--- src/rtl/physics_frame_scheduler_if.sv ---
// Step handshake between the frame scheduler and the physics datapath.
// The scheduler presents step_id/grav_en with step_valid; the datapath answers with step_done.
interface physics_frame_scheduler_if;
  logic       step_valid;
  logic [2:0] step_id;
  logic       grav_en;
  logic       step_done;

  modport master (output step_valid, output step_id, output grav_en, input step_done);
  modport slave  (input step_valid, input step_id, input grav_en, output step_done);
endinterface

--- src/rtl/physics_frame_scheduler.sv ---
// Per-frame physics update sequencer, triggered by vblank_start.
// Issues an ordered series of step strobes to the physics datapath, gated by a
// valid/done handshake with a per-step timeout. Vertical steps run only on every
// GRAV_DIV-th accepted frame.
//
// state  | meaning
// IDLE   | waiting for vblank_start with enable=1
// RUN    | presenting step_id with step_valid=1
// FINISH | one cycle, frame_cnt increments, busy still high
module physics_frame_scheduler #(
  parameter int STEP_TIMEOUT = 255,
  parameter int GRAV_DIV     = 6
) (
  input  logic                             clk,
  input  logic                             reset_n,
  input  logic                             enable,
  input  logic                             vblank_start,
  physics_frame_scheduler_if.master        step_bus,
  output logic                             busy,
  output logic [15:0]                      frame_cnt,
  output logic                             overrun,
  output logic                             timeout_err
);

  localparam int WAIT_W = ($clog2(STEP_TIMEOUT) > 8) ? $clog2(STEP_TIMEOUT) : 8;
  localparam int PH_W   = (GRAV_DIV > 1) ? $clog2(GRAV_DIV) : 1;

  typedef enum logic [1:0] {IDLE, RUN, FINISH} state_t;

  state_t              state_q, state_n;
  logic                valid_q, valid_n;
  logic [2:0]          id_q, id_n;
  logic                grav_q, grav_n;
  logic                busy_q, busy_n;
  logic [15:0]         cnt_q, cnt_n;
  logic                ovr_q, ovr_n;
  logic                to_q, to_n;
  logic [PH_W-1:0]     phase_q, phase_n;
  logic [WAIT_W-1:0]   wait_q, wait_n;

  logic                last_step;
  logic                forced;

  assign step_bus.step_valid = valid_q;
  assign step_bus.step_id    = id_q;
  assign step_bus.grav_en    = grav_q;
  assign busy                = busy_q;
  assign frame_cnt           = cnt_q;
  assign overrun             = ovr_q;
  assign timeout_err         = to_q;

  // Register all state and outputs; synchronous active-low reset aborts any frame.
  always_ff @(posedge clk) begin
    if (!reset_n) begin
      state_q <= IDLE;
      valid_q <= 1'b0;
      id_q    <= 3'd0;
      grav_q  <= 1'b0;
      busy_q  <= 1'b0;
      cnt_q   <= 16'd0;
      ovr_q   <= 1'b0;
      to_q    <= 1'b0;
      phase_q <= '0;
      wait_q  <= '0;
    end else begin
      state_q <= state_n;
      valid_q <= valid_n;
      id_q    <= id_n;
      grav_q  <= grav_n;
      busy_q  <= busy_n;
      cnt_q   <= cnt_n;
      ovr_q   <= ovr_n;
      to_q    <= to_n;
      phase_q <= phase_n;
      wait_q  <= wait_n;
    end
  end

  // Next-state and next-output logic; the step order skips vertical steps when grav_en=0.
  always_comb begin
    state_n   = state_q;
    valid_n   = valid_q;
    id_n      = id_q;
    grav_n    = grav_q;
    busy_n    = busy_q;
    cnt_n     = cnt_q;
    ovr_n     = 1'b0;
    to_n      = to_q;
    phase_n   = phase_q;
    wait_n    = wait_q;
    last_step = grav_q ? (id_q == 3'd7) : (id_q == 3'd6);
    forced    = (wait_q == WAIT_W'(STEP_TIMEOUT - 1)) && !step_bus.step_done;

    unique case (state_q)
      IDLE: begin
        if (vblank_start && enable) begin
          state_n = RUN;
          grav_n  = (phase_q == PH_W'(GRAV_DIV - 1));
          phase_n = (phase_q == PH_W'(GRAV_DIV - 1)) ? '0 : phase_q + 1'b1;
          id_n    = 3'd0;
          valid_n = 1'b1;
          busy_n  = 1'b1;
          wait_n  = '0;
        end
      end
      RUN: begin
        ovr_n = vblank_start;
        if (step_bus.step_done || forced) begin
          if (forced) to_n = 1'b1;
          wait_n = '0;
          if (last_step) begin
            state_n = FINISH;
            valid_n = 1'b0;
          end else begin
            id_n = grav_q ? id_q + 3'd1 : id_q + 3'd3;
          end
        end else begin
          wait_n = wait_q + 1'b1;
        end
      end
      FINISH: begin
        ovr_n   = vblank_start;
        cnt_n   = cnt_q + 16'd1;
        busy_n  = 1'b0;
        state_n = IDLE;
      end
      default: state_n = IDLE;
    endcase
  end

endmodule

--- src/flat_wrapper.sv ---
// flat-port wrapper written by rule: the top's interface ports become plain ports
module physics_frame_scheduler_flat 
#(
  parameter int STEP_TIMEOUT = 255,
  parameter int GRAV_DIV     = 6
)
  (clk, reset_n, enable, vblank_start, busy, frame_cnt, overrun, timeout_err, step_bus_step_valid, step_bus_step_id, step_bus_grav_en, step_bus_step_done);
  physics_frame_scheduler_if step_bus_i ();
  input  logic clk;
  input  logic reset_n;
  input  logic enable;
  input  logic vblank_start;
  output logic busy;
  output logic [15:0] frame_cnt;
  output logic overrun;
  output logic timeout_err;
  output wire logic [$bits(step_bus_i.step_valid)-1:0] step_bus_step_valid;
  output wire logic [$bits(step_bus_i.step_id)-1:0] step_bus_step_id;
  output wire logic [$bits(step_bus_i.grav_en)-1:0] step_bus_grav_en;
  input wire logic [$bits(step_bus_i.step_done)-1:0] step_bus_step_done;
  assign step_bus_step_valid = step_bus_i.step_valid;
  assign step_bus_step_id = step_bus_i.step_id;
  assign step_bus_grav_en = step_bus_i.grav_en;
  assign step_bus_i.step_done = step_bus_step_done;
  physics_frame_scheduler #(.STEP_TIMEOUT(STEP_TIMEOUT), .GRAV_DIV(GRAV_DIV)) u_core (.clk(clk), .reset_n(reset_n), .enable(enable), .vblank_start(vblank_start), .step_bus(step_bus_i), .busy(busy), .frame_cnt(frame_cnt), .overrun(overrun), .timeout_err(timeout_err));
endmodule
--- config.mk ---
export PLATFORM = ihp-sg13g2
export DESIGN_NAME = physics_frame_scheduler_flat
export DESIGN_NICKNAME = d
export VERILOG_FILES = /design/src/rtl/physics_frame_scheduler_if.sv /design/src/rtl/physics_frame_scheduler.sv /design/src/flat_wrapper.sv
export SDC_FILE = /design/constraint.sdc
export NUM_CORES = 1
export LEC_CHECK = 0
export BUFFER_PORTS_ARGS = -buffer_cell sg13g2_buf_2
export CAP_MARGIN = 20
export CORE_ASPECT_RATIO = 1.2
export CORE_UTILIZATION = 40
export CTS_CLUSTER_SIZE = 4
export DETAILED_ROUTE_END_ITERATION = 8
export PLACE_DENSITY = 0.58
export SLEW_MARGIN = 30
export SYNTH_ARGS = -nofsm -noshare
export SYNTH_HDL_FRONTEND = slang
export SYNTH_SLANG_ARGS = --single-unit
export TNS_END_PERCENT = 100
--- constraint.sdc ---
create_clock -name clk -period 1.4 [get_ports clk]
set_input_delay 0.07 -clock clk [delete_from_list [all_inputs] [get_ports clk]]
set_output_delay 0.07 -clock clk [all_outputs]
set_load 0.01 [all_outputs]
# Word-level counts from Yosys, hierarchy flattened
# Index checks and enable logic that the tools add are counted.
[word_totals]
reg_bits = 37
input_bits = 5
out_inout_bits = 24
word_cells = 60
[classes]
addsub = 5
n_eq_ne = 10
n_mux = 19
reduce_logical = 16
[op_table]
columns = ["cell", "count"]
rows = [
  ["16-bit by 1-bit adder with 16-bit output (second input constant)", 1],
  ["8-bit 2-to-1 mux", 2],
  ["8-bit one-hot mux with 2 select lines", 1],
  ["3-bit 2-to-1 mux", 5],
  ["3-bit equality test (second input constant)", 3],
  ["8-bit by 1-bit adder with 8-bit output (second input constant)", 1],
  ["8-bit equality test (second input constant)", 1],
  ["2-bit AND reduction", 4],
  ["4-bit AND reduction", 2],
  ["3-bit by 1-bit adder with 3-bit output (second input constant)", 2],
  ["2-bit 2-to-1 mux", 3],
  ["2-bit by 1-bit != test with 1-bit output (second input constant)", 3],
  ["3-bit one-hot mux with 2 select lines", 1],
  ["3-bit AND reduction", 2],
  ["1-bit 2-to-1 mux", 4],
  ["1-bit one-hot mux with 2 select lines", 2],
  ["2-bit one-hot mux with 2 select lines", 1],
  ["2-bit nonzero test", 2],
  ["3-bit by 2-bit adder with 3-bit output (second input constant)", 1],
  ["2-bit by 1-bit equality test with 1-bit output (second input constant)", 1],
  ["2-bit equality test (second input constant)", 1],
  ["1-bit logical AND", 2],
  ["2-bit zero test", 1],
  ["2-bit != test (second input constant)", 1],
  ["3 further kinds", 3],
]

# Longest topological paths before layout
# Gate-level depths: netlist of run 1.
[logic_depth]
ltp_word = 5
mapped_depth = 7
ltp_nobuf = 5

# Worst setup path before layout of run 1
# Ideal clock, no wire load.
[synth_path]
path_kind = "flip-flop to flip-flop"
start = "reg u_core.cnt_q[3], in the netlist u_core.frame_cnt[3]"
end = "reg u_core.cnt_q[15], in the netlist u_core.frame_cnt[15]"
setup_ns = 0.122
t_arrival_ns = 1.007
required_time_ns = 1.278
setup_slack_ns = 0.271
path_stages_with_launch = 6
n_path_buf = 0
period_less_slack_ns = 1.129
cell_sequence = "dfrbpq_1 nand4_1 nor4_2 nand4_1 xor2_1 nor2_1"
[synth_via]
elab_chain_cells = 1
[synth_rtl]
columns = ["element", "line_no", "text"]
rows = [
  ["from (decl)", "physics_frame_scheduler.sv:35", "logic [15:0] cnt_q, cnt_n;"],
  ["from (signal assigned)", "physics_frame_scheduler.sv:71", "cnt_q <= cnt_n;"],
  ["16-bit by 1-bit adder with 16-bit output", "physics_frame_scheduler.sv:123", "cnt_n = cnt_q + 16'd1;"],
]
# No other way between the ends.
# A chain may end at the register's enable or synchronous reset.

# Final worst setup path of run 1
[layout_path]
start = "reg u_core.state_q[0]"
end = "reg u_core.cnt_q[15], in the netlist u_core.frame_cnt[15]"
[layout_via]
elab_chain_cells = 1
[layout_rtl]
columns = ["element", "line_no", "text"]
rows = [
  ["from (decl)", "physics_frame_scheduler.sv:30", "state_t state_q, state_n;"],
  ["from (signal assigned)", "physics_frame_scheduler.sv:66", "state_q <= state_n;"],
  ["2-bit equality test", "physics_frame_scheduler.sv:94", "unique case (state_q)"],
]
# No other way between the ends.

==> results of run 1 <==
[report_power, final]
group	internal [mW]	switching (mW)	total [mW]
logic	0.0351	0.0584	0.0935
clock network	0.242	0.254	0.496
registers	1.45	0.0120	1.46
[worst max-delay path, delay by kind of cell (launching register included)]
kind,cells,cell delay (ns)
and+or+nand+nor,4,0.77
DFF,1,0.23
xor gates and xnor gates,1,0.13
[flip-flops by register name (all words and copies together) (netlist names)]
| name | flops |
|---|---|
| u_core.frame_cnt | 16 |
| u_core.wait_q | 8 |
| u_core.phase_q | 3 |
| u_core.step_bus.step_id | 3 |
| u_core.state_q | 2 |
| u_core.busy | 1 |
| u_core.overrun | 1 |
| u_core.step_bus.grav_en | 1 |
| u_core.step_bus.step_valid | 1 |
| u_core.timeout_err | 1 |
[layout by cell type (no fill, tap or decap)]
| cell type | n |
|---|---|
| a21oi_1 | 9 |
| a221oi_1 | 2 |
| and2_1 | 1 |
| and3_1 | 3 |
| and4_1 | 2 |
| buf_1 | 9 |
| buf_2 | 28 |
| buf_4 | 9 |
| dfrbpq_1 | 37 |
| inv_1 | 12 |
| mux2_1 | 1 |
| nand2_1 | 17 |
| nand2b_1 | 1 |
| nand2b_2 | 2 |
| nand3_1 | 7 |
| nand4_1 | 8 |
| nor2_1 | 32 |
| nor2b_1 | 1 |
| nor3_1 | 6 |
| nor4_1 | 2 |
| nor4_2 | 1 |
| o21ai_1 | 5 |
| or2_1 | 1 |
| or2_2 | 2 |
| or3_1 | 2 |
| or3_2 | 1 |
| or4_1 | 2 |
| tiehi | 37 |
| xnor2_1 | 9 |
| xor2_1 | 17 |
[metal layers]
layer	share of wire	up-vias	global-route usage
Metal1	-	774	-
Metal2	0.55	545	0.126
Metal3	0.43	13	0.0771
Metal4	0.017	0	0
Metal5	0	-	0
[metrics by stage]
stage / area, um2 / worst slack (ns)
after detailed placement: 3830 / 0.167
after global placement: 3830 / 0.188
after CTS: 3980 / 0.145
after floorplan: 3550 / 0.271
after global routing: 3980 / 0.0407
final: 3980 / 0.147
[final cells by class]
type	count	area (um2)	area share
repair buffers	37	319	0.0803
multi-input cells	134	1380	0.347
flip-flops and latches	37	1810	0.456
inverters	9	49.0	0.0123
clock inverters	3	16.3	0.00411
tie cells	37	269	0.0675
clock buffers	9	131	0.0329
[path summary, 6_finish.rpt]
path	to	slack, ns	depth (start not counted)	from
max	u_core.frame_cnt[15]$_SDFFE_PN0P_	0.15	5	u_core.state_q[0]$_SDFFE_PN0P_
min	u_core.overrun$_SDFF_PN0_	0.02	3	vblank_start
max reg2reg	u_core.frame_cnt[15]$_SDFFE_PN0P_	0.15	5	u_core.state_q[0]$_SDFFE_PN0P_
min reg2reg	u_core.timeout_err$_SDFFE_PN0P_	0.28	2	u_core.timeout_err$_SDFFE_PN0P_
[logic make-up after synthesis]
logic type,count (synthesis),share of synthesized area
xor+xnor,26,0.115
buf+inv,13,0.0287
compound gates,16,0.0474
simple gates,91,0.251
mux,1,0.00551
flops,37,0.550
other cells,1,0.00220
==> results.yml, run 1 <==
job:
  cap_violations: 0
synthesis:
  synth_top_area_share: 0.550
  syn_avg_cell_area_um2: 17.8
  synth_common_cells: "dfrbpq_1 (37), nor2_1 (32), nand2_1 (17), xor2_1 (17)"
  yosysWarnings: 1
  synth-main-ff-cell: "dfrbpq_1"
  postSynthCellCount: 185
  synth_cell_types: 29
  yosysSeqAreaShare: 0.550
  synth_area_leaders: "dfrbpq_1 (55%), xor2_1 (7.5%), nor2_1 (7.1%)"
  syn-cell-area_um2: 3290
  synth.largest_area_cell: "dfrbpq_1"
  synth.most_common_cell: "dfrbpq_1"
  ys_ff_latch: 37
status:
  status: "finished, final reports clean"
placement:
  place_hpwl_mm: 3.89
  port_buffers: 28
  placed_cells: 254
  gp_congestion: 0.467
routing:
  drt-metal2-wl_mm: 2.82
  dr_total_vias: 1332
  ant_nets: 0
  dr.first_iter.drc_count: 125
  viasPerCell: 5.01
  first_pass_iters: 4
  routed_wl_mm: 5.16
  wire_per_inst_um: 19.4
  metal4WireLength_um: 90
  wl_metal3_mm: 2.24
  drc: 0
setup_path:
  arrival_ns: 1.36
  worst_setup_path_start_kind: "flop"
  cpMaxStageDelayCell: "nor4_2"
  end_kind: "flop"
  crit_required_ns: 1.51
  worstSetupPathType: "flop to flop"
  crit_chain: "nand2b_2 > nor4_2 > nand4_1 > xor2_1 > nor2_1"
  cp_max_fo: 8
  cpPeakStageDelay_ns: 0.35
grt:
  grt_pass1_wl_mm: 8.27
  grtUsageTotal: 0.0492
  antenna_found_initial: 0
  grt_pass1_vias: 1387
  grt_max_degree: 9
  grt_overflow: 0
timing:
  post-route-period-util: 0.895
  fmax_ghz: 0.798
  worst_clock_skew_ns: 0.00488
  setup_viol: 0
  slew_viol_final: 0
  min_period_ns: 1.25
  rsz0062_at_grt: "false"
  hold_viol_final: 0
  maxSlewHeadroom: 0.852
  worst_pin_slew_ns: 0.372
  drv_fanout: 0
  tns_ns: 0
  hold_ws_ns: 0.0160
cts:
  cts-hold-fix-buffers: 0
  htreeDepth: 3
  clk_latency_ns: 0.23
  cts-root-buf: "buf_4"
  postCtsSetupBuffers: 0
  clkSlewWorstSetupHoldPaths_ns: 0.04
  numCtsBuffers: 9
  cts_resized: 0
  cts_tree: "done"
  clock_path_buffers: 2
  clock-sinks: 37
pwr:
  power_mw: 2.05
  power.density_nw_per_um2: 516
  ir_drop_uv: 2670
  leakagePower_nw: 247
floorplan:
  fp.dieH_um: 134
  start_util: 0.422
  die_w_um: 118
  ios: 29
  core_um2: 7800
  rows: 25
  taps: 0
  dieArea_um2: 15800
hold_path:
  hp-class: "input pin to flop"
layout:
  n_fill_cell: 480
  diodes: 0
  nNetsFinal: 270
  final_util: 0.510
  layout-drive-gt1-share: 0.162
  synthToLayoutAreaGrowth_pct: 20.7
  stdcell_count: 266
Note: power is estimated with default switching activity, not from simulation.
==> inputs of run 2 (changes only) <==
==> constraint.sdc (replaced) <==
create_clock -name clk -period 1.4 [get_ports clk]
set_input_delay 0.42 -clock clk [delete_from_list [all_inputs] [get_ports clk]]
set_output_delay 0.42 -clock clk [all_outputs]
set_load 0.01 [all_outputs]
==> run 2 against run 1 <==
- sequential cell count did not move
- register-to-register slack better by 0.04 ns
- clock-buffer cell count did not move
- hold slack gained 0.28 ns
- final cell count increased by 2.3%
- first-iteration DRC count shrank 23%
- largest cell class unchanged
==> results.yml, run 2 (same netlist as run 1, synthesis figures left out) <==
status:
  status: "finished, final reports clean"
setup_path:
  cpPeakStageDelay_ns: 0.25
  worstSetupPathType: "flop to flop"
  rr_startpoint: "u_core.wait_q[3]$_SDFFE_PN0P_"
  end_kind: "flop"
  cpMaxStageDelayCell: "nor4_1"
  crit_chain: "nand4_1 > nor4_1 > o21ai_1 > a21oi_1 > mux2_1"
  cp_max_fo: 5
  arrival_ns: 1.32
  crit_required_ns: 1.50
  cp_top_family: "simple AND/OR/NAND/NOR gates"
  rr_worst_depth: 5
  ff2ff_setup_slack_ns: 0.18
  crit_buf_inv: 0
  r2r_end: "u_core.step_bus.step_id[2]$_SDFFE_PN0P_"
  worst_setup_path_start_kind: "flop"
placement:
  placed_cells: 260
  dp_slack_ns: 0.0440
  place_hpwl_mm: 3.90
  port_buffers: 28
  gp_congestion: 0.468
routing:
  drc: 0
  routed_wl_mm: 5.16
  dr.first_iter.drc_count: 96
  first_pass_iters: 4
  ant_nets: 0
  viasPerCell: 5.16
  wire_per_inst_um: 19.0
  dr_total_vias: 1404
timing:
  setup_viol: 0
  fmax_ghz: 0.823
  maxSlewHeadroom: 0.886
  worst_slack_ns: 0.184
  min_period_ns: 1.22
  worst_clock_skew_ns: 0.00348
  slew_viol_final: 0
  worst_pin_slew_ns: 0.287
  tns_ns: 0
  hold_viol_final: 0
  drv_fanout: 0
  post-route-period-util: 0.868
  rsz0062_at_grt: "false"
pwr:
  clkPwrFrac: 0.236
  leakagePower_nw: 248
  ir_drop_uv: 3170
  p_sw_mw: 0.312
  switching_share: 0.153
  pwr-share-comb: 0.047
  intPower_mw: 1.73
  power.density_nw_per_um2: 508
  pwr-share-seq: 0.717
cts:
  clock-sinks: 37
  cts-root-buf: "buf_4"
  clock_path_buffers: 2
  cts_tree: "done"
  cts_resized: 0
  clk_latency_ns: 0.22
  postCtsSetupBuffers: 0
  numCtsBuffers: 9
  clkSlewWorstSetupHoldPaths_ns: 0.04
  htreeDepth: 3
  cts-hold-fix-buffers: 0
floorplan:
  ios: 29
  die_w_um: 118
  dieArea_um2: 15800
  fp.dieH_um: 134
  start_util: 0.422
  rows: 25
  core_um2: 7800
  taps: 0
layout:
  register_area_um2: 1810
  n_fill_cell: 460
  largest_register_ff_count: 16
  nNetsFinal: 276
  layout-drive-gt1-share: 0.165
  stdcell_count: 272
  layout_common_cells: "dfrbpq_1 (37), tiehi (37), nor2_1 (32)"
  synthToLayoutAreaGrowth_pct: 22.1
  final_util: 0.516
  multi_input_area_um2: 1380
  diodes: 0
grt:
  antenna_found_initial: 0
  grt_pass1_wl_mm: 8.47
  grt_pass1_vias: 1428
  grt_overflow: 0
  grt_max_degree: 9
  grtUsageTotal: 0.0487
hold_path:
  hp-start: "u_core.busy$_SDFFE_PN0P_"
  worstHoldPathCells: 2
  hold_end: "u_core.busy$_SDFFE_PN0P_"
  hp-class: "flop to flop"
job:
  cap_violations: 0
[run 2: cell count changes in the layout (fill, tap and decap cells not counted)]
cell | before | now
buf_1 | 9 | 13
buf_2 | 28 | 30
[run 2: worst reg2reg max path, stage delays in order, from the launching register on]
cell      delay (ns)
dfrbpq_1        0.23
nand4_1         0.13
nor4_1          0.25
o21ai_1         0.19
a21oi_1         0.12
mux2_1          0.18
[run 2: power by group through the flow]
stage	sequential, mW	clock (mW)	combinational, mW
floorplan	1.48	0	0.0622
global placement	1.48	0	0.0950
detailed placement	1.48	0	0.0948
CTS	1.46	0.503	0.0954
global route	1.46	0.547	0.110
finish	1.46	0.483	0.0958
[run 2: stage by stage]
step	power, mW	hold WS [ns]	cell area (um2)
5_1_grt	2.12	0.334	4020
4_1_cts	2.06	0.302	4020
3_3_place_gp	1.58	0.287	3880
3_5_place_dp	1.58	0.290	3880
6_report	2.04	0.296	4020
2_1_floorplan	1.54	0.287	3550
[run 2: final cells by class]
cell class | instances | area share
Sequential cell | 37 | 0.451
Multi-Input combinational cell | 134 | 0.343
Timing Repair Buffer | 43 | 0.0911
Tie cell | 37 | 0.0668
Clock buffer | 9 | 0.0325
Inverter | 9 | 0.0122
Clock inverter | 3 | 0.00406
[run 2: how the worst max path moves through the flow]
| stage | startpoint | endpoint | slack, ns | depth (start not counted) |
|---|---|---|---|---|
| floorplan | enable | u_core.phase_q[1]$_SDFFE_PN0P_ | 0.21 | 5 |
| global placement | vblank_start | u_core.step_bus.step_id[2]$_SDFFE_PN0P_ | 0.1 | 6 |
| detailed placement | vblank_start | u_core.step_bus.step_id[2]$_SDFFE_PN0P_ | 0.04 | 6 |
| CTS | u_core.wait_q[3]$_SDFFE_PN0P_ | u_core.step_bus.step_id[2]$_SDFFE_PN0P_ | 0.18 | 5 |
| global route | u_core.step_bus.step_id[0]$_SDFFE_PN0P_ | u_core.step_bus.step_id[2]$_SDFFE_PN0P_ | 0.07 | 5 |
| finish | u_core.wait_q[3]$_SDFFE_PN0P_ | u_core.step_bus.step_id[2]$_SDFFE_PN0P_ | 0.18 | 5 |
[run 2: layer usage]
metal   GRT usage  share of wire  wire (um)
Metal2      0.128           0.56       2880
Metal3     0.0744           0.44       2240
Metal4          0         0.0064         33
Metal5          0              0          0
==> inputs of run 3 (changes only) <==
--- a/config.mk
+++ b/config.mk
@@ -7,7 +7,6 @@
 export LEC_CHECK = 0
 export BUFFER_PORTS_ARGS = -buffer_cell sg13g2_buf_2
 export CAP_MARGIN = 20
-export CORE_ASPECT_RATIO = 1.2
 export CORE_UTILIZATION = 40
 export CTS_CLUSTER_SIZE = 4
 export DETAILED_ROUTE_END_ITERATION = 8
==> run 3 against run 2 <==
- clock power decreased by 0.8%
- setup slack got worse by 0.0025 ns
- sequential power about the same
- maximum frequency decreased by 0.20%
- core utilization decreased by 0.055 points
- highest routed layer unchanged
- die area decreased by 0.17%
- non-clock buffer count increased by 3
- critical path depth increased by 1
- sequential cell count unchanged
==> results.yml, run 3 (same netlist as run 1, synthesis figures left out) <==
cts:
  cts_tree: "done"
  postCtsSetupBuffers: 0
  cts-root-buf: "buf_4"
  cts_resized: 0
  clock-sinks: 37
  htreeDepth: 3
  clkSlewWorstSetupHoldPaths_ns: 0.04
  cts-hold-fix-buffers: 0
  numCtsBuffers: 9
  clock_path_buffers: 2
  clk_latency_ns: 0.22
grt:
  antenna_found_initial: 0
  grt_max_degree: 9
  grt_overflow: 0
  grt_pass1_wl_mm: 8.50
  grtUsageTotal: 0.0494
  grt_pass1_vias: 1511
layout:
  layout-drive-gt1-share: 0.156
  n_fill_cell: 458
  layout_common_cells: "dfrbpq_1 (37), tiehi (37), nor2_1 (32)"
  final_util: 0.515
  nNetsFinal: 279
  fin_area_um2: 4040
  synthToLayoutAreaGrowth_pct: 22.7
  diodes: 0
  stdcell_count: 275
  largest_register_ff_count: 16
routing:
  first_pass_iters: 4
  ant_nets: 0
  viasPerCell: 5.09
  routed_wl_mm: 5.02
  wire_per_inst_um: 18.3
  drc: 0
  dr_total_vias: 1400
  dr.first_iter.drc_count: 66
setup_path:
  worst_setup_path_start_kind: "flop"
  crit_buf_inv: 1
  end_kind: "flop"
  cp_top_family: "simple AND/OR/NAND/NOR gates"
  crit_chain: "nand2b_2 > nor4_2 > buf_1 > nand3_1 > xor2_1 > nor2_1"
  arrival_ns: 1.32
  crit_required_ns: 1.50
  cp_max_fo: 7
  cpPeakStageDelay_ns: 0.30
  cpMaxStageDelayCell: "nor4_2"
  worstSetupPathType: "flop to flop"
pwr:
  leakagePower_nw: 250
  power.density_nw_per_um2: 505
  ir_drop_uv: 4150
placement:
  port_buffers: 28
  gp_congestion: 0.473
  placed_area_um2: 3890
  place_hpwl_mm: 3.88
  placed_cells: 263
timing:
  rsz0062_at_grt: "false"
  worst_pin_slew_ns: 0.312
  drv_fanout: 0
  min_period_ns: 1.22
  worst_clock_skew_ns: 0.00344
  fmax_ghz: 0.821
  post-route-period-util: 0.870
  tns_ns: 0
  slew_viol_final: 0
  setup_viol: 0
  hold_viol_final: 0
  maxSlewHeadroom: 0.876
  hold_ws_ns: 0.290
floorplan:
  dieArea_um2: 15800
  fp.dieH_um: 126
  ios: 29
  die_w_um: 126
  taps: 0
  core_um2: 7850
  rows: 23
  start_util: 0.420
job:
  cap_violations: 0
hold_path:
  hp-class: "flop to flop"
status:
  status: "finished, final reports clean"
## run 3: worst reg2reg max path, stage delays in order (launching register included)
cell      delay [ns]
dfrbpq_1        0.24
nand2b_2        0.15
nor4_2          0.30
buf_1           0.15
nand3_1         0.10
xor2_1          0.11
nor2_1          0.06
## run 3: stage by stage
stage | power [mW] | setup slack (ns)
detailed placement | 1.58 | 0.0610
CTS | 2.06 | 0.139
global placement | 1.58 | 0.102
global route | 2.12 | 0.0190
finish | 2.04 | 0.182
floorplan | 1.54 | 0.215
## run 3: path summary, 6_finish.rpt
path                                         from                                end  slack [ns]  depth (start not counted)
setup / recovery   u_core.state_q[0]$_SDFFE_PN0P_  u_core.frame_cnt[12]$_SDFFE_PN0P_        0.18                          6
hold / removal    u_core.timeout_err$_SDFFE_PN0P_    u_core.timeout_err$_SDFFE_PN0P_        0.29                          2
setup reg to reg   u_core.state_q[0]$_SDFFE_PN0P_  u_core.frame_cnt[12]$_SDFFE_PN0P_        0.18                          6
hold reg to reg   u_core.timeout_err$_SDFFE_PN0P_    u_core.timeout_err$_SDFFE_PN0P_        0.29                          2
## run 3: power by group
group / switching [mW] / total [mW] / internal (mW)
clock: 0.238 / 0.479 / 0.242
combinational: 0.0586 / 0.0955 / 0.0369
sequential: 0.0119 / 1.46 / 1.45
## run 3: area by class of cell
cell class / instances / area, um2 / area share
clock buffers: 9 / 131 / 0.0323
multi-input cells: 134 / 1380 / 0.341
flip-flops and latches: 37 / 1810 / 0.449
repair buffers: 46 / 385 / 0.0952
clock inverters: 3 / 16.3 / 0.00404
inverters: 9 / 49.0 / 0.0121
tie cells: 37 / 269 / 0.0665
## run 3: layer usage
layer	track usage	up-vias	wire length, um
Metal5	0	-	0
Metal2	0.125	599	2660
Metal1	-	795	-
Metal3	0.0787	6	2320
Metal4	0	0	38
